### src/rtl/shot_clock_display.sv
// rtl/shot_clock_display.sv - shot-clock output stage: multiplexed 2-digit 7-seg scan and alarm beeper
module shot_clock_display #(
  parameter int SCAN_DIV   = 4,
  parameter int BEEP_ON    = 8,
  parameter int BEEP_OFF   = 8,
  parameter int BEEP_COUNT = 3
) (
  input  logic       cp,
  input  logic       rest,
  input  logic [3:0] timerH,
  input  logic [3:0] timerL,
  input  logic       alarm,
  output logic [6:0] seg,
  output logic [1:0] dig,
  output logic       buzzer,
  output logic       busy
);

  localparam int DIV_W   = $clog2(SCAN_DIV);
  localparam int CNT_MAX = (BEEP_ON > BEEP_OFF) ? BEEP_ON : BEEP_OFF;
  localparam int CNT_W   = (CNT_MAX > 1) ? $clog2(CNT_MAX) : 1;
  localparam int N_W     = $clog2(BEEP_COUNT + 1);

  localparam logic [DIV_W-1:0] DIV_LAST = DIV_W'(SCAN_DIV - 1);
  localparam logic [CNT_W-1:0] ON_LAST  = CNT_W'(BEEP_ON - 1);
  localparam logic [CNT_W-1:0] OFF_LAST = CNT_W'(BEEP_OFF - 1);
  localparam logic [N_W-1:0]   N_LAST   = N_W'(BEEP_COUNT - 1);

  typedef enum logic [1:0] {ST_IDLE, ST_ON, ST_OFF} beep_t;

  logic [3:0]       h_q, l_q;
  logic             alarm_q, alarm_d;
  logic [DIV_W-1:0] div;
  logic             sel;
  logic             wrap, sel_n;
  logic [3:0]       shown;
  logic [6:0]       seg_n;
  beep_t            state, state_n;
  logic [CNT_W-1:0] cnt, cnt_n;
  logic [N_W-1:0]   n, n_n;

  function automatic logic [6:0] dec7(input logic [3:0] v);
    logic [6:0] s;
    case (v)
      4'd0:    s = 7'h3F;
      4'd1:    s = 7'h06;
      4'd2:    s = 7'h5B;
      4'd3:    s = 7'h4F;
      4'd4:    s = 7'h66;
      4'd5:    s = 7'h6D;
      4'd6:    s = 7'h7D;
      4'd7:    s = 7'h07;
      4'd8:    s = 7'h7F;
      4'd9:    s = 7'h6F;
      default: s = 7'h40;
    endcase
    return s;
  endfunction

  always_ff @(posedge cp or posedge rest) begin
    if (rest) begin
      h_q     <= 4'd0;
      l_q     <= 4'd0;
      alarm_q <= 1'b0;
      alarm_d <= 1'b0;
    end else begin
      h_q     <= timerH;
      l_q     <= timerL;
      alarm_q <= alarm;
      alarm_d <= alarm_q;
    end
  end

  // The new digit's segments load on the same edge as its enable, so the slot is never stale.
  assign wrap  = (div == DIV_LAST);
  assign sel_n = wrap ? ~sel : sel;

  always_comb begin
    shown = sel_n ? h_q : l_q;
    seg_n = (sel_n && (h_q == 4'd0)) ? 7'h00 : dec7(shown);
  end

  always_ff @(posedge cp or posedge rest) begin
    if (rest) begin
      div <= '0;
      sel <= 1'b0;
      dig <= 2'b00;
      seg <= 7'h00;
    end else begin
      div <= wrap ? '0 : div + 1'b1;
      sel <= sel_n;
      if (wrap) begin
        dig <= sel_n ? 2'b10 : 2'b01;
        seg <= seg_n;
      end else if (dig != 2'b00) begin
        seg <= seg_n;
      end
    end
  end

  always_ff @(posedge cp or posedge rest) begin
    if (rest) begin
      state <= ST_IDLE;
      cnt   <= '0;
      n     <= '0;
    end else begin
      state <= state_n;
      cnt   <= cnt_n;
      n     <= n_n;
    end
  end

  // Dropping alarm aborts the pattern; only a fresh rising edge restarts it.
  always_comb begin
    state_n = state;
    cnt_n   = cnt;
    n_n     = n;
    case (state)
      ST_IDLE: begin
        if (alarm_q && !alarm_d) begin
          state_n = ST_ON;
          cnt_n   = '0;
          n_n     = '0;
        end
      end
      ST_ON: begin
        if (!alarm_q) begin
          state_n = ST_IDLE;
        end else if (cnt == ON_LAST) begin
          cnt_n   = '0;
          state_n = (n < N_LAST) ? ST_OFF : ST_IDLE;
        end else begin
          cnt_n = cnt + 1'b1;
        end
      end
      ST_OFF: begin
        if (!alarm_q) begin
          state_n = ST_IDLE;
        end else if (cnt == OFF_LAST) begin
          cnt_n   = '0;
          n_n     = n + 1'b1;
          state_n = ST_ON;
        end else begin
          cnt_n = cnt + 1'b1;
        end
      end
      default: state_n = ST_IDLE;
    endcase
  end

  always_comb begin
    buzzer = (state == ST_ON);
    busy   = (state != ST_IDLE);
  end

endmodule
### config.mk
export PLATFORM = ihp-sg13g2
export DESIGN_NAME = shot_clock_display
export DESIGN_NICKNAME = d
export VERILOG_FILES = /design/src/rtl/shot_clock_display.sv
export SDC_FILE = /design/constraint.sdc
export NUM_CORES = 1
export LEC_CHECK = 0
export ABC_AREA = 1
export BUFFER_PORTS_ARGS = -buffer_cell sg13g2_buf_2
export CORE_UTILIZATION = 49
export DETAILED_ROUTE_END_ITERATION = 6
export GPL_ROUTABILITY_DRIVEN = 0
export PLACE_DENSITY_LB_ADDON = 0.12
export SLEW_MARGIN = 10
export SYNTH_ARGS = -nofsm -noshare
export SYNTH_HDL_FRONTEND = slang
export SYNTH_SLANG_ARGS = --single-unit
### constraint.sdc
create_clock -name cp -period 1 [get_ports cp]
set_input_delay 0.1 -clock cp [delete_from_list [all_inputs] [get_ports cp]]
set_output_delay 0.1 -clock cp [all_outputs]
set_load 0.02 [all_outputs]
### ihp-sg13g2_excerpts/config.mk
# Some lines of ihp-sg13g2/config.mk
# The design's config.mk overrides what is set with ?=.
export DONT_USE_CELLS += \
sg13g2_lgcp_1 \
sg13g2_sighold \
sg13g2_slgcp_1 \
sg13g2_dfrbp_2
export MIN_ROUTING_LAYER    ?= Metal2
export MAX_ROUTING_LAYER    ?= Metal5
### ihp-sg13g2_excerpts/tech.lef
# Some lines of ihp-sg13g2/lef/sg13g2_tech.lef
LAYER Metal2
  TYPE ROUTING ;
  DIRECTION VERTICAL ;
  PITCH 0.48 ;
  WIDTH 0.20 ;
END Metal2
LAYER Metal3
  TYPE ROUTING ;
  DIRECTION HORIZONTAL ;
  PITCH 0.42 ;
  WIDTH 0.20 ;
END Metal3
LAYER Metal4
  TYPE ROUTING ;
  DIRECTION VERTICAL ;
  PITCH 0.48 ;
  WIDTH 0.20 ;
END Metal4
LAYER Metal5
  TYPE ROUTING ;
  DIRECTION HORIZONTAL ;
  PITCH 0.42 ;
  WIDTH 0.20 ;
END Metal5
# Some lines of ihp-sg13g2/lef/sg13g2_stdcell.lef
SITE CoreSite
  CLASS CORE ;
  SIZE 0.48 BY 3.78 ;
END CoreSite
### ihp-sg13g2_excerpts/setRC.tcl
# Some lines of ihp-sg13g2/setRC.tcl
# kohm/um and pF/um, for estimates until the routed wires are extracted.
set_layer_rc -layer Metal2 -resistance 2.53519E-03 -capacitance 1.69121E-04
set_layer_rc -layer Metal3 -resistance 1.54329E-03 -capacitance 1.82832E-04
set_layer_rc -layer Metal4 -resistance 6.31424E-04 -capacitance 1.66454E-04
set_layer_rc -layer Metal5 -resistance 6.84051E-04 -capacitance 8.57431E-05
set_wire_rc -signal -resistance 2.07259E-03 -capacitance 1.73072E-04
set_wire_rc -clock -resistance 2.48603E-03 -capacitance 1.44812E-04
### ihp-sg13g2_excerpts/cells.lib
/* Excerpt of the cell library that the flow read, with its values unchanged. It holds, for a
   selection of cell families, the type with the most instances after synthesis (run 1). It also
   covers part of the worst setup path after synthesis (run 1). Some of that path's arcs have their
   delay table, with only the index points near the path's slews and loads. Other cells, attributes
   and tables are omitted. */
/* ihp-sg13g2/lib/sg13g2_stdcell_typ_1p20V_25C.lib */
library (sg13g2_stdcell_typ_1p20V_25C) {
  delay_model : table_lookup;
  capacitive_load_unit (1,pf);
  leakage_power_unit : "1pW";
  time_unit : "1ns";
  voltage_unit : "1V";
  input_threshold_pct_fall : 50;
  input_threshold_pct_rise : 50;
  nom_temperature : 25;
  nom_voltage : 1.2;
  output_threshold_pct_fall : 50;
  output_threshold_pct_rise : 50;
  slew_lower_threshold_pct_fall : 20;
  slew_lower_threshold_pct_rise : 20;
  slew_upper_threshold_pct_fall : 80;
  slew_upper_threshold_pct_rise : 80;
  operating_conditions (sg13g2_stdcell_typ_1p20V_25C) {
    process : 1;
    temperature : 25;
    voltage : 1.2;
  }
  lu_table_template (TIMING_DELAY_7x7ds1) {
    variable_1 : input_net_transition;
    variable_2 : total_output_net_capacitance;
  }
  cell (sg13g2_buf_4) {
    area : 14.5152;
    pin (X) {
      direction : "output";
      function : "A";
      max_capacitance : 1.2;
      timing () {
        related_pin : "A";
        timing_sense : positive_unate;
        timing_type : combinational;
        cell_fall (TIMING_DELAY_7x7ds1) {
          index_1 ("0.0186, 0.0966, 0.174");
          index_2 ("0.001, 0.0936");
          values ( \
            "0.0624446, 0.126646", \
            "0.0998451, 0.165055", \
            "0.124525, 0.191821" \
          );
        }
      }
    }
    pin (A) {
      direction : "input";
      capacitance : 0.00370215;
    }
  }
  cell (sg13g2_dfrbpq_1) {
    area : 48.9888;
    cell_leakage_power : 510.516;
    pin (Q) {
      direction : "output";
      function : "IQ";
      max_capacitance : 0.3;
      timing () {
        related_pin : "CLK";
        timing_sense : non_unate;
        timing_type : rising_edge;
        cell_rise (TIMING_DELAY_7x7ds1) {
          index_1 ("0.0186, 0.0966, 0.174");
          index_2 ("0.001, 0.0234");
          values ( \
            "0.156312, 0.221556", \
            "0.193883, 0.259702", \
            "0.219552, 0.28525" \
          );
        }
      }
    }
    pin (CLK) {
      direction : "input";
      capacitance : 0.00276968;
    }
    pin (D) {
      direction : "input";
      capacitance : 0.00141962;
    }
    pin (RESET_B) {
      direction : "input";
      capacitance : 0.00508666;
    }
    ff (IQ,IQN) {
      clear : "RESET_B'";
      clocked_on : "CLK";
      next_state : "D";
    }
  }
  cell (sg13g2_inv_1) {
    area : 5.4432;
    cell_leakage_power : 63.0032;
    pin (Y) {
      direction : "output";
      function : "!(A)";
      max_capacitance : 0.3;
    }
    pin (A) {
      direction : "input";
      capacitance : 0.00286745;
    }
  }
  cell (sg13g2_nand2_1) {
    area : 7.2576;
    cell_leakage_power : 81.2456;
    pin (Y) {
      direction : "output";
      function : "!(A*B)";
      max_capacitance : 0.3;
    }
    pin (A) {
      direction : "input";
      capacitance : 0.00288593;
    }
    pin (B) {
      direction : "input";
      capacitance : 0.00297812;
    }
  }
  cell (sg13g2_nand2b_1) {
    area : 9.072;
    pin (Y) {
      direction : "output";
      function : "!(!A_N*B)";
      max_capacitance : 0.3;
      timing () {
        related_pin : "B";
        timing_sense : negative_unate;
        timing_type : combinational;
        cell_fall (TIMING_DELAY_7x7ds1) {
          index_1 ("0.0186, 0.0966, 0.174");
          index_2 ("0.001, 0.0234");
          values ( \
            "0.0378554, 0.132506", \
            "0.0611691, 0.167966", \
            "0.0754259, 0.198831" \
          );
        }
      }
    }
    pin (A_N) {
      direction : "input";
      capacitance : 0.00224218;
    }
    pin (B) {
      direction : "input";
      capacitance : 0.00302537;
    }
  }
  cell (sg13g2_nand3_1) {
    area : 9.072;
    pin (Y) {
      direction : "output";
      function : "!(A*B*C)";
      max_capacitance : 0.3;
      timing () {
        related_pin : "A";
        timing_sense : negative_unate;
        timing_type : combinational;
        cell_fall (TIMING_DELAY_7x7ds1) {
          index_1 ("0.0186, 0.0966, 0.174");
          index_2 ("0.001, 0.0234");
          values ( \
            "0.0439296, 0.180243", \
            "0.0694206, 0.217081", \
            "0.0856332, 0.252329" \
          );
        }
      }
    }
    pin (A) {
      direction : "input";
      capacitance : 0.00287977;
    }
    pin (B) {
      direction : "input";
      capacitance : 0.00300949;
    }
    pin (C) {
      direction : "input";
      capacitance : 0.00297917;
    }
  }
  cell (sg13g2_nor2_1) {
    area : 7.2576;
    pin (Y) {
      direction : "output";
      function : "!(A+B)";
      max_capacitance : 0.3;
      timing () {
        related_pin : "B";
        timing_sense : negative_unate;
        timing_type : combinational;
        cell_rise (TIMING_DELAY_7x7ds1) {
          index_1 ("0.0186, 0.0966, 0.174");
          index_2 ("0.001, 0.0234");
          values ( \
            "0.0354437, 0.167884", \
            "0.0583183, 0.203188", \
            "0.0706742, 0.236449" \
          );
        }
      }
    }
    pin (A) {
      direction : "input";
      capacitance : 0.00304068;
    }
    pin (B) {
      direction : "input";
      capacitance : 0.00291906;
    }
  }
  cell (sg13g2_o21ai_1) {
    area : 9.072;
    cell_leakage_power : 126.64;
    pin (Y) {
      direction : "output";
      function : "!((A1+A2)*B1)";
      max_capacitance : 0.3;
    }
    pin (A1) {
      direction : "input";
      capacitance : 0.00337155;
    }
    pin (A2) {
      direction : "input";
      capacitance : 0.0033406;
    }
    pin (B1) {
      direction : "input";
      capacitance : 0.00320963;
    }
  }
}
Word level (Yosys, flattened, before mapping)
Memory sizes are Yosys's and may differ from the RTL's.
Cells that the tools add are included.
- bits in registers: 29
- memory bits (read-only): 112
- bits of input ports: 11
- output and inout bits: 11
- word-level logic and storage cells: 63
- memories: 1
- memories (memory ; depth ; bits a word ; rd ports ; clocked after Yosys merged registers in ; write ports ; line ; text):
    (no name shown) ; 16 ; 7 ; 1 ; 0 ; 0 ; 44 ; case (v)
- $add $sub $neg: 3
- $lt $le $gt $ge: 1
- equality and inequality tests: 10
- muxes and demuxes: 22
- bitwise gates (word level): 1
- reduce and logical (&&, ||, !) cells: 14
- operator list (kind ; number):
    two-way mux 2 bit ; 11
    two-way mux 7 bit ; 3
    nonzero test 2 bit ; 5
    two-way mux 3 bit ; 3
    inequality test 2 bit (second input constant) ; 3
    case mux 2 bit (3 select lines) ; 1
    case mux 3 bit (2 select lines) ; 1
    AND reduction 3 bit ; 2
    adder 2 x 1 -> 2 bit (second input constant) ; 2
    equality test 2 bit (second input constant) ; 2
    logical NOT 4 bit ; 1
    two-way mux 4 bit ; 1
    case mux 2 bit (2 select lines) ; 1
    AND reduction 4 bit ; 1
    adder 3 x 1 -> 3 bit (second input constant) ; 1
    equality test 3 bit (second input constant) ; 1
    inequality test 3 x 2 -> 1 bit (second input constant) ; 1
    inequality test 3 bit (second input constant) ; 1
    equality test 2 x 1 -> 1 bit (second input constant) ; 1
    logical AND 1 bit ; 2
    logical NOT 2 bit ; 1
    < comparator 2 bit (second input constant) ; 1
    inequality test 2 x 1 -> 1 bit (second input constant) ; 1
    OR reduction 2 bit ; 1
    3 further kinds ; 3

Logic depth before layout (Yosys ltp)
Gate-level depths: netlist (run 1).
An unclocked memory read counts as a cell.
- depth in word-level cells: 7
- mapped depth: 11
- gate-level depth less buffers: 11

Worst setup path after synthesis (run 1)
No wires, ideal clock.
- kind: reg-to-reg
- from: register div[0]
- to: register seg[3]
- library setup time: 0.117 ns
- data arrival time: 0.891 ns
- required time: 0.883 ns
- path slack: -0.008 ns
- cell stages (with the launch flop): 12
- path buffers: 1
- period minus slack after synthesis: 1.008 ns
- cells stage by stage: dfrbpq_1 > nand3_1 > buf_4 > nand2_2 > nand2b_1 > nand2_1 > nand2_1 > nor2_1 > nor2_2 > nand2_1 > nand2_1 > nand2_1
- cells in the longest elaborated chain, start to end: 7
- elaborated cells on any way between the ends: 9
- those cells by class: eq/ne: 1; mux: 5; reduce/logical: 2; memory: 1
- ends and longest elaborated chain (element ; line ; text):
    start, declared ; 33 ; logic [DIV_W-1:0] div;
    start signal, assigned ; 90 ; div <= wrap ? '0 : div + 1'b1;
    equality test 2 bit * ; 75 ; assign wrap = (div == DIV_LAST);
    two-way mux 1 bit ; 76 ; assign sel_n = wrap ? ~sel : sel;
    two-way mux 4 bit ; 79 ; shown = sel_n ? h_q : l_q;
    memory (16 x 7 bit) ; - ;
    two-way mux 7 bit ; 80 ; seg_n = (sel_n && (h_q == 4'd0)) ? 7'h00 : dec7(shown);
    two-way mux 7 bit ; 95 ; end else if (dig != 2'b00) begin
    two-way mux 7 bit ; 92 ; if (wrap) begin
    end signal, assigned ; 94 ; seg <= seg_n;
    end signal, assigned ; 96 ; seg <= seg_n;
    end, declared ; 13 ; output logic [6:0] seg,
Mark *: on every way between the ends. The rest lies on a longest branch, timed or not. The select of a mux whose other input is x is not followed.
A chain may end at the register's enable or synchronous reset.

Worst setup path after layout (run 1)
- from: register div[1]
- to: register seg[0]
Same word-level chain as after synthesis.

Use of the excerpt's cells after synthesis (run 1)
- cells by type (cell ; number ; area (um2)):
    nand2_1 ; 33 ; 239.5
    dfrbpq_1 ; 29 ; 1420.7
    inv_1 ; 18 ; 98.0
    o21ai_1 ; 12 ; 108.9
    nor2_1 ; 9 ; 65.3
    nand3_1 ; 7 ; 63.5
    nand2b_1 ; 5 ; 45.4
    buf_4 ; 1 ; 14.5
    other types (13) ; 26 ; 284.8
    total ; 140 ; 2340.5

Cell delays on the worst setup path before layout (run 1)
No wires, ideal clock.
- kind: reg-to-reg
- launch clock arrival: 0.0000 ns
- arc by arc (cell ; arc ; transitions ; slew at the input (ns) ; fanout ; output load (pF) ; cell delay (ns)):
    dfrbpq_1 ; CLK -> Q ; rise -> rise ; 0.0000 ; 4 ; 0.0173 ; 0.1948
    nand3_1 ; A -> Y ; rise -> fall ; 0.0798 ; 1 ; 0.0036 ; 0.0804
    buf_4 ; A -> X ; fall -> fall ; 0.0643 ; 7 ; 0.0227 ; 0.0996
    nand2_2 ; B -> Y ; fall -> rise ; 0.0336 ; 8 ; 0.0249 ; 0.0654
    nand2b_1 ; B -> Y ; rise -> fall ; 0.0685 ; 1 ; 0.0028 ; 0.0612
    nand2_1 ; A -> Y ; fall -> rise ; 0.0367 ; 2 ; 0.0062 ; 0.0436
    nand2_1 ; B -> Y ; rise -> fall ; 0.0453 ; 4 ; 0.0114 ; 0.0886
    nor2_1 ; B -> Y ; fall -> rise ; 0.0793 ; 2 ; 0.0092 ; 0.1054
    nor2_2 ; B -> Y ; rise -> fall ; 0.1022 ; 2 ; 0.0057 ; 0.0497
    nand2_1 ; A -> Y ; fall -> rise ; 0.0320 ; 1 ; 0.0029 ; 0.0322
    nand2_1 ; A -> Y ; rise -> fall ; 0.0331 ; 1 ; 0.0028 ; 0.0424
    nand2_1 ; A -> Y ; fall -> rise ; 0.0317 ; 1 ; 0.0014 ; 0.0275
- data arrival time: 0.8908 ns
- required time: 0.8826 ns
- path slack: -0.0082 ns

==> results.json, run 1 <==
{
  "drcViolationCount": 0,
  "syn_nets": 151,
  "place_hpwl_mm": 2.65,
  "drt-pass1-iter-count": 4,
  "ys_types": 21,
  "finalWorstPathRequiredPeriod_ns": 1.07,
  "antenna_found_initial": 0,
  "drt-metal2-wl_mm": 2.11,
  "drive_gt1_frac": 0.321,
  "drv_cap": 0,
  "p_total_w": 0.00293,
  "critPathKind": "flip-flop to flip-flop",
  "peakVddDrop_v": 0.0112,
  "synthCells": 140,
  "crit_fanout": 7,
  "worstSetupStartpointType": "flip-flop",
  "fmax_mhz": 933,
  "setup_ws_ns": -0.0718,
  "post-route-period-util": 1.07,
  "wl_metal4_um": 52,
  "synth_seq_cells": 29,
  "antenna_cells": 0,
  "max_slew.worst_pin.slew_ns": 0.215,
  "maxSlewHeadroom": 0.914,
  "die_h_um": 104,
  "fanout_violations": 0,
  "power.density_mw_per_mm2": 936,
  "clock_skew_ns": 0.00534,
  "initial_core_util": 0.531,
  "nets": 225,
  "hold_viol_final": 0,
  "n_tap_cell": 0,
  "die_area_mm2": 0.0108,
  "syn_to_final_growth_pct": 34.0,
  "rsz0062_at_grt": "yes",
  "p_leak_nw": 99.3,
  "yosys_warnings": 1,
  "drtIter0Drc": 69,
  "root_buffer": "buf_2",
  "ctsHtreeMaxLevel": 3,
  "arrival_ns": 1.20,
  "vias_per_cell": 5.05,
  "setup_viol": 7,
  "cp.required_ns": 1.12,
  "die_w_um": 104,
  "run_status": "complete, but fails checks",
  "grt_pass1_wl_mm": 6.00,
  "synth_area_mm2": 0.00234,
  "slew_viol_final": 0,
  "place_ws_ns": -0.0847,
  "yosysSeqAreaShare": 0.607,
  "io_buffers": 21,
  "fillCellCount": 213,
  "cts_tree": "done",
  "wl_mm": 3.72,
  "post_drt_wl_per_cell_um": 17.3,
  "globalRoute.totalOverflow": 0,
  "syn_avg_cell_area_um2": 16.7,
  "cts_sinks": 29,
  "end_kind": "flip-flop",
  "clock_path_buffers": 2,
  "grt_pass1_vias": 1113,
  "insertion_delay_ns": 0.23,
  "hold_class": "primary input to asynchronous set/reset pin",
  "metal3_wirelength_mm": 1.56,
  "violations": "negative setup slack",
  "num_rows": 17,
  "grt.total_usage": 0.0517,
  "grt_max_degree": 9,
  "drtAntennaViolNets": 0,
  "core-area_mm2": 0.00441,
  "cts_buffers": 9,
  "via_count": 1086,
  "path_clk_slew_ns": 0.05,
  "pin_count": 22
}
## repair_timing
action | 4_1_cts | 5_1_grt
setup buffers | 6 | 5
hold buffers | 9 | 0
setup endpoints to repair | 7 | 12
resized for setup | 11 | 17
pin swaps | 10 | 13
hold endpoints to repair | 9 | 0
## cell families (layout without fill, tap and decap cells)
group,count (synthesis),count (layout),share of synthesized area
AND/OR/NAND/NOR,69,69,0.247
flip-flops,29,29,0.607
AO/OA/AOI/OAI,20,20,0.0806
buffers and inverters,20,95,0.0512
XOR/XNOR,1,1,0.00620
multiplexers,1,1,0.00775
## layout make-up
cell class,instances,area (um^2),area share
Sequential cell,29,1430,0.456
Multi-Input combinational cell,91,873,0.278
Timing Repair Buffer,64,622,0.198
Inverter,19,112,0.0359
Clock buffer,9,81.6,0.0260
Clock inverter,3,16.3,0.00521
## sequential cells by signal, indices dropped and copies added, names as in the netlist
signal	flops
state	2
dig	2
seg	7
sel	1
h_q	4
l_q	4
cnt	3
n	2
alarm_d	1
alarm_q	1
div	2
## final timing paths
path | cells after the start | startpoint | slack [ns] | endpoint
max | 12 | div[1] | -0.07 | seg[0]
min | 2 | rest | 0.20 | l_q[0]
max reg2reg | 12 | div[1] | -0.07 | seg[0]
min reg2reg | 0 | alarm_q | 0.24 | alarm_d
max in group asynchronous | 3 | rest | 0.51 | h_q[1]
min in group cp | 0 | alarm_q | 0.24 | alarm_d
## cell usage in the layout, fill, tap and decap left out, types with 2 or more instances in the layout
| cell | Yosys | routed |
|---|---|---|
| a21oi_1 | 5 | 4 |
| buf_1 | 0 | 29 |
| inv_1 | 18 | 17 |
| o21ai_1 | 12 | 12 |
| dfrbpq_2 | 0 | 5 |
| nand2_2 | 4 | 17 |
| inv_2 | 1 | 5 |
| dfrbpq_1 | 29 | 24 |
| nand2b_1 | 5 | 4 |
| dlygate4sd3_1 | 0 | 9 |
| nor3_1 | 3 | 2 |
| nand2b_2 | 1 | 2 |
| nand2_1 | 33 | 20 |
| nand3_1 | 7 | 7 |
| nand4_1 | 2 | 2 |
| buf_2 | 0 | 33 |
| buf_8 | 0 | 2 |
| nand3b_1 | 3 | 3 |
| a22oi_1 | 2 | 2 |
| nor2_2 | 1 | 3 |
| nor2_1 | 9 | 7 |
## per-stage QoR
stage	setup TNS (ns)	instances	util	instance area [um^2]	hold slack [ns]
after global placement	-0.146	183	0.617	2720	0.191
final	-0.375	215	0.711	3140	0.204
after detailed placement	-0.366	183	0.617	2720	0.191
after floorplan	0	140	-	2340	0.132
after global routing	-1.05	215	0.711	3140	0.193
after CTS	-0.361	210	0.691	3050	0.200
## worst max-delay path: stages (launching register included)
cell,delay [ns]
dfrbpq_2,0.20
nand2_2,0.06
nand2b_2,0.05
nand2_2,0.09
buf_1,0.10
nand2_1,0.04
nand2_2,0.07
nand2_1,0.06
nand2_2,0.06
nor2_2,0.08
nand2_1,0.06
nand2_1,0.04
nand2_1,0.04
## synth_stat cells (all sizes together)
cell type / number / share of area
o21ai: 12 / 0.047
nand4: 2 / 0.0093
nor3: 3 / 0.012
buf: 1 / 0.0062
a22oi: 2 / 0.0093
a21oi: 5 / 0.019
nand2: 37 / 0.12
inv: 19 / 0.045
dfrbpq: 29 / 0.61
nand3b: 3 / 0.016
mux2: 1 / 0.0078
nand2b: 6 / 0.026
nand3: 7 / 0.027
a21o: 1 / 0.0054
xor2: 1 / 0.0062
nor2: 10 / 0.033
nor2b: 1 / 0.0039
## where the power goes
group	total (W)	internal, W	switching, W
clock	0.000439	0.000184	0.000255
combinational	0.000667	0.000298	0.000369
sequential	0.00183	0.00175	0.0000747
total	0.00293	0.00224	0.000698
## routing by layer
| layer | share of wire | vias to the layer above | track usage |
|---|---|---|---|
| Metal2 | 0.57 | 454 | 0.138 |
| Metal3 | 0.42 | 12 | 0.0771 |
| Metal5 | 0 | - | 0 |
| Metal4 | 0.014 | 0 | 0 |
| Metal1 | - | 620 | - |
Note: power is estimated with default switching activity, not from simulation.
==> inputs of run 2 (changes only) <==
- CORE_ASPECT_RATIO: unset -> 1.2
==> results.json, run 2 (same netlist as run 1, synthesis figures left out) <==
{
  "run_status": "complete, but fails checks",
  "drive_gt1_frac": 0.281,
  "post-route-period-util": 1.08,
  "reg2reg_to": "seg[3]",
  "antenna_cells": 0,
  "max_slew.worst_pin.slew_ns": 0.217,
  "p_sw_frac": 0.224,
  "pwr-share-comb": 0.205,
  "fillCellCount": 216,
  "cts_tree": "done",
  "worstSetupStartpointType": "flip-flop",
  "crit_chain": "nand2_2 > nand2b_2 > nand2_2 > buf_1 > nand2b_1 > nand2_2 > nand2_2 > nand2_2 > nor2_2 > nand2_2 > nand2_2 > nand2_2",
  "cts_sinks": 29,
  "clock_skew_ns": 0.00425,
  "setup_ws_ns": -0.0802,
  "cpMaxStageDelayCell": "dfrbpq_2",
  "fanout_violations": 0,
  "place_hpwl_mm": 2.61,
  "num_rows": 19,
  "maxSlewHeadroom": 0.913,
  "violations": "negative setup slack",
  "grt_pass1_vias": 1098,
  "grt_max_degree": 9,
  "dpl.cell_count": 180,
  "p_total_w": 0.00305,
  "vias_per_cell": 5.19,
  "hold_viol_final": 0,
  "syn_to_final_growth_pct": 34.7,
  "clkPwrFrac": 0.198,
  "die_area_mm2": 0.0109,
  "cp.required_ns": 1.11,
  "crit_fanout": 8,
  "antenna_found_initial": 0,
  "drcViolationCount": 0,
  "cts_buffers": 9,
  "regMostFlops": "seg",
  "post_drt_wl_per_cell_um": 17.5,
  "seq_power_share": 0.597,
  "slowest_delay_ns": 0.20,
  "grt_use_metal4": 0,
  "ff2ff_path_depth": 12,
  "most-common-layout-cells": "buf_1, dfrbpq_1, buf_2",
  "grt_pass1_wl_mm": 6.24,
  "power.density_mw_per_mm2": 968,
  "insertion_delay_ns": 0.22,
  "globalRoute.totalOverflow": 0,
  "grt.total_usage": 0.0550,
  "peakVddDrop_v": 0.0116,
  "slew_viol_final": 0,
  "p_int_w": 0.00237,
  "clock_path_buffers": 2,
  "critPathKind": "flip-flop to flip-flop",
  "p_leak_nw": 103,
  "drt-pass1-iter-count": 4,
  "busiest_layer": "Metal2",
  "wl_mm": 3.79,
  "setup_viol": 7,
  "rsz0062_at_grt": "yes",
  "fin_cells": 217,
  "io_buffers": 21,
  "timing.rr.start": "div[1]",
  "via_count": 1127,
  "multi_input_area_um2": 864,
  "reg2reg_slack_ns": -0.08,
  "finalWorstPathRequiredPeriod_ns": 1.08,
  "use_metal2": 0.155,
  "cp_common_cell": "nand2_2",
  "reg.largest.list": "seg x7, h_q x4, l_q x4",
  "die_w_um": 98.1,
  "pin_count": 22,
  "end_kind": "flip-flop",
  "arrival_ns": 1.19,
  "largest_register_ffs": 7,
  "fmax_mhz": 926,
  "path_clk_slew_ns": 0.04,
  "power_switching_w": 0.000684,
  "grt.metal3_usage": 0.0741,
  "drtAntennaViolNets": 0,
  "die_h_um": 111,
  "initial_core_util": 0.522,
  "ctsHtreeMaxLevel": 3,
  "core-area_mm2": 0.00448,
  "hold_class": "primary input to asynchronous set/reset pin",
  "drtIter0Drc": 60,
  "n_tap_cell": 0,
  "final_common_cell": "buf_1",
  "regArea_mm2": 0.00143,
  "root_buffer": "buf_4",
  "nets": 227,
  "drv_cap": 0
}
## run 2: cell count changes in the layout (fill, tap and decap cells not counted), sizes merged
cell,before,now
buf,64,66
## run 2: area by class of cell
class | instances | area share
clock buffer | 9 | 0.0415
clock inverter | 3 | 0.00518
inverter | 19 | 0.0357
multi-input combinational | 91 | 0.274
sequential | 29 | 0.453
timing repair buffer | 66 | 0.191
## run 2: per-layer routing
metal   share of wire  wire length [um]
Metal2           0.58              2210
Metal3           0.39              1490
Metal4          0.025                93
Metal5              0                 0
## run 2: worst max-delay path, delay by kind of cell, from the launching register on
kind	cells	cell delay (ns)
buf+inv	1	0.09
flops	1	0.20
simple gates	11	0.67
## run 2: power groups by stage
| stage | Clock, W | Sequential, W | Combinational (W) |
|---|---|---|---|
| finish | 0.000603 | 0.00182 | 0.000626 |
| global route | 0.000672 | 0.00184 | 0.000699 |
| CTS | 0.000619 | 0.00182 | 0.000566 |
| detailed placement | 0 | 0.00183 | 0.000534 |
| global placement | 0 | 0.00183 | 0.000518 |
| floorplan | 0 | 0.00183 | 0.000345 |
## run 2: stage by stage
step	utilization	setup TNS (ns)	hold WS, ns	instance area (um^2)	setup slack [ns]
2_1_floorplan	-	0	0.132	2340	0.0102
3_3_place_gp	0.595	-0.183	0.191	2670	-0.0543
3_5_place_dp	0.595	-0.259	0.191	2670	-0.0708
4_1_cts	0.683	-0.143	0.209	3060	-0.0407
5_1_grt	0.703	-1.13	0.210	3150	-0.181
6_report	0.703	-0.339	0.212	3150	-0.0802
## run 2: worst max-delay path by stage
stage / from / endpoint / slack, ns / cells past startpoint
floorplan: div[0] / seg[3] / 0.01 / 10
CTS: div[0] / seg[3] / -0.04 / 11
detailed placement: div[1] / seg[3] / -0.07 / 9
global route: div[1] / seg[0] / -0.18 / 12
global placement: div[1] / seg[6] / -0.05 / 9
finish: div[1] / seg[3] / -0.08 / 12
## run 2: what timing repair did
item	in CTS	in global routing
setup buffers	10	6
endpoints found under the hold margin	9	0
pin swaps	6	12
gates resized for setup	8	14
hold buffers	9	0
endpoints found under the setup margin	7	12
==> inputs of run 3 (changes only) <==
- CORE_ASPECT_RATIO: 1.2 -> unset
- CORE_UTILIZATION: 49 -> 51
- CTS_BUF_LIST: unset -> sg13g2_buf_2
- GPL_TIMING_DRIVEN: unset -> 0
==> results.json, run 3 (same netlist as run 1, synthesis figures left out) <==
{
  "run_status": "complete, but fails checks",
  "violations": "negative setup slack",
  "max_slew.worst_pin.slew_ns": 0.228,
  "worstSetupStartpointType": "flip-flop",
  "cts_buffers": 9,
  "most-common-layout-cells": "buf_2, dfrbpq_1, nand2_1",
  "timing.rr.start": "div[0]",
  "vias_per_cell": 5.46,
  "crit_path_end": "seg[3]",
  "wl_mm": 3.89,
  "reg.largest.list": "seg x7, h_q x4, l_q x4",
  "power.density_mw_per_mm2": 968,
  "pin_count": 22,
  "cts_sinks": 29,
  "end_kind": "flip-flop",
  "place_hpwl_mm": 2.60,
  "cp_num_buf_inv": 3,
  "final_common_cell": "buf_2",
  "initial_core_util": 0.542,
  "path_clk_slew_ns": 0.05,
  "metal3_wirelength_mm": 1.62,
  "clock_path_buffers": 2,
  "p_leak_nw": 97.7,
  "syn_to_final_growth_pct": 29.7,
  "die_w_um": 103,
  "cp_common_cell": "nand2_2",
  "root_buffer": "buf_2",
  "antenna_cells": 0,
  "peakVddDrop_v": 0.0140,
  "num_rows": 17,
  "reg2reg_to": "seg[3]",
  "io_buffers": 21,
  "arrival_ns": 1.22,
  "core-area_mm2": 0.00432,
  "cp.required_ns": 1.11,
  "grt_max_degree": 9,
  "drtAntennaViolNets": 0,
  "die_h_um": 103,
  "ctsHtreeMaxLevel": 3,
  "cpMaxStageDelayCell": "dfrbpq_2",
  "slowest_delay_ns": 0.20,
  "slew_viol_final": 0,
  "fanout_violations": 0,
  "n_tap_cell": 0,
  "crit_fanout": 8,
  "drcViolationCount": 0,
  "post-route-period-util": 1.11,
  "insertion_delay_ns": 0.23,
  "setup_viol": 7,
  "grt_pass1_wl_mm": 6.30,
  "hold_viol_final": 0,
  "regMostFlops": "seg",
  "drt-metal2-wl_mm": 2.20,
  "ff2ff_path_depth": 10,
  "crit_cells": 10,
  "fmax_mhz": 900,
  "grt_pass1_vias": 1113,
  "drtIter0Drc": 98,
  "drive_gt1_frac": 0.316,
  "cts_tree": "done",
  "setup_ws_ns": -0.112,
  "antenna_found_initial": 0,
  "reg2reg_slack_ns": -0.11,
  "crit_chain": "nand3_1 > buf_4 > nand2_2 > o21ai_1 > inv_1 > nand2_2 > nand2_2 > inv_2 > nand2_2 > nand2_2",
  "holdWs_ns": 0.239,
  "finalWorstPathRequiredPeriod_ns": 1.11,
  "hold_class": "flip-flop to flip-flop",
  "fillCellCount": 213,
  "globalRoute.totalOverflow": 0,
  "die_area_mm2": 0.0106,
  "nets": 216,
  "utilization": 0.703,
  "via_count": 1124,
  "largest_register_ffs": 7,
  "wl_metal4_um": 79,
  "post_drt_wl_per_cell_um": 18.9,
  "cp-startpoint": "div[0]",
  "clock_skew_ns": 0.00739,
  "crit_family": "simple AND/OR/NAND/NOR gates",
  "drv_cap": 0,
  "grt.total_usage": 0.0553,
  "critPathKind": "flip-flop to flip-flop",
  "rsz0062_at_grt": "yes",
  "drt-pass1-iter-count": 4,
  "maxSlewHeadroom": 0.909
}
[run 3: per-layer routing]
metal | part of all wire | global-route usage
Metal2 | 0.56 | 0.149
Metal3 | 0.42 | 0.0815
Metal4 | 0.020 | 0
Metal5 | 0 | 0
[run 3: final cells by class]
cell class              count  area (um^2)  area share
plain buffers               1         14.5     0.00478
clock inverters             3         16.3     0.00538
multi-input cells          91          860       0.283
clock buffers               9         81.6      0.0269
repair buffers             54          517       0.170
inverters                  19          118      0.0389
flip-flops and latches     29         1430       0.470
[run 3: worst min path at each step]
stage | from | endpoint | slack, ns | cells past startpoint
4_1_cts | alarm_q | alarm_d | 0.24 | 0
3_3_place_gp | timerL[1] | l_q[1] | 0.19 | 1
3_5_place_dp | timerH[3] | h_q[3] | 0.19 | 1
6_report | alarm_q | alarm_d | 0.24 | 0
2_1_floorplan | alarm | alarm_q | 0.13 | 0
5_1_grt | alarm_q | alarm_d | 0.25 | 0
[run 3: what timing repair did]
| item | in CTS | in global routing |
|---|---|---|
| endpoints found under the setup margin | 9 | 12 |
| hold endpoints to repair | 9 | 0 |
| resized for setup | 10 | 16 |
| hold buffers | 9 | 0 |
| setup buffers | 10 | 8 |
| pin swaps | 10 | 12 |
[run 3: power by group]
part | switching [W] | internal, W
sequential | 0.0000859 | 0.00175
combinational | 0.000377 | 0.000287
clock | 0.000253 | 0.000185
[run 3: through the flow]
step	instances	setup WS, ns	setup TNS, ns	power [W]	cell area [um^2]
floorplan	140	0.0102	0	0.00217	2340
global placement	161	-0.119	-0.936	0.00229	2530
detailed placement	167	-0.171	-0.946	0.00232	2580
CTS	198	-0.0907	-0.505	0.00280	2920
global route	206	-0.216	-1.63	0.00309	3040
finish	206	-0.112	-0.670	0.00294	3040
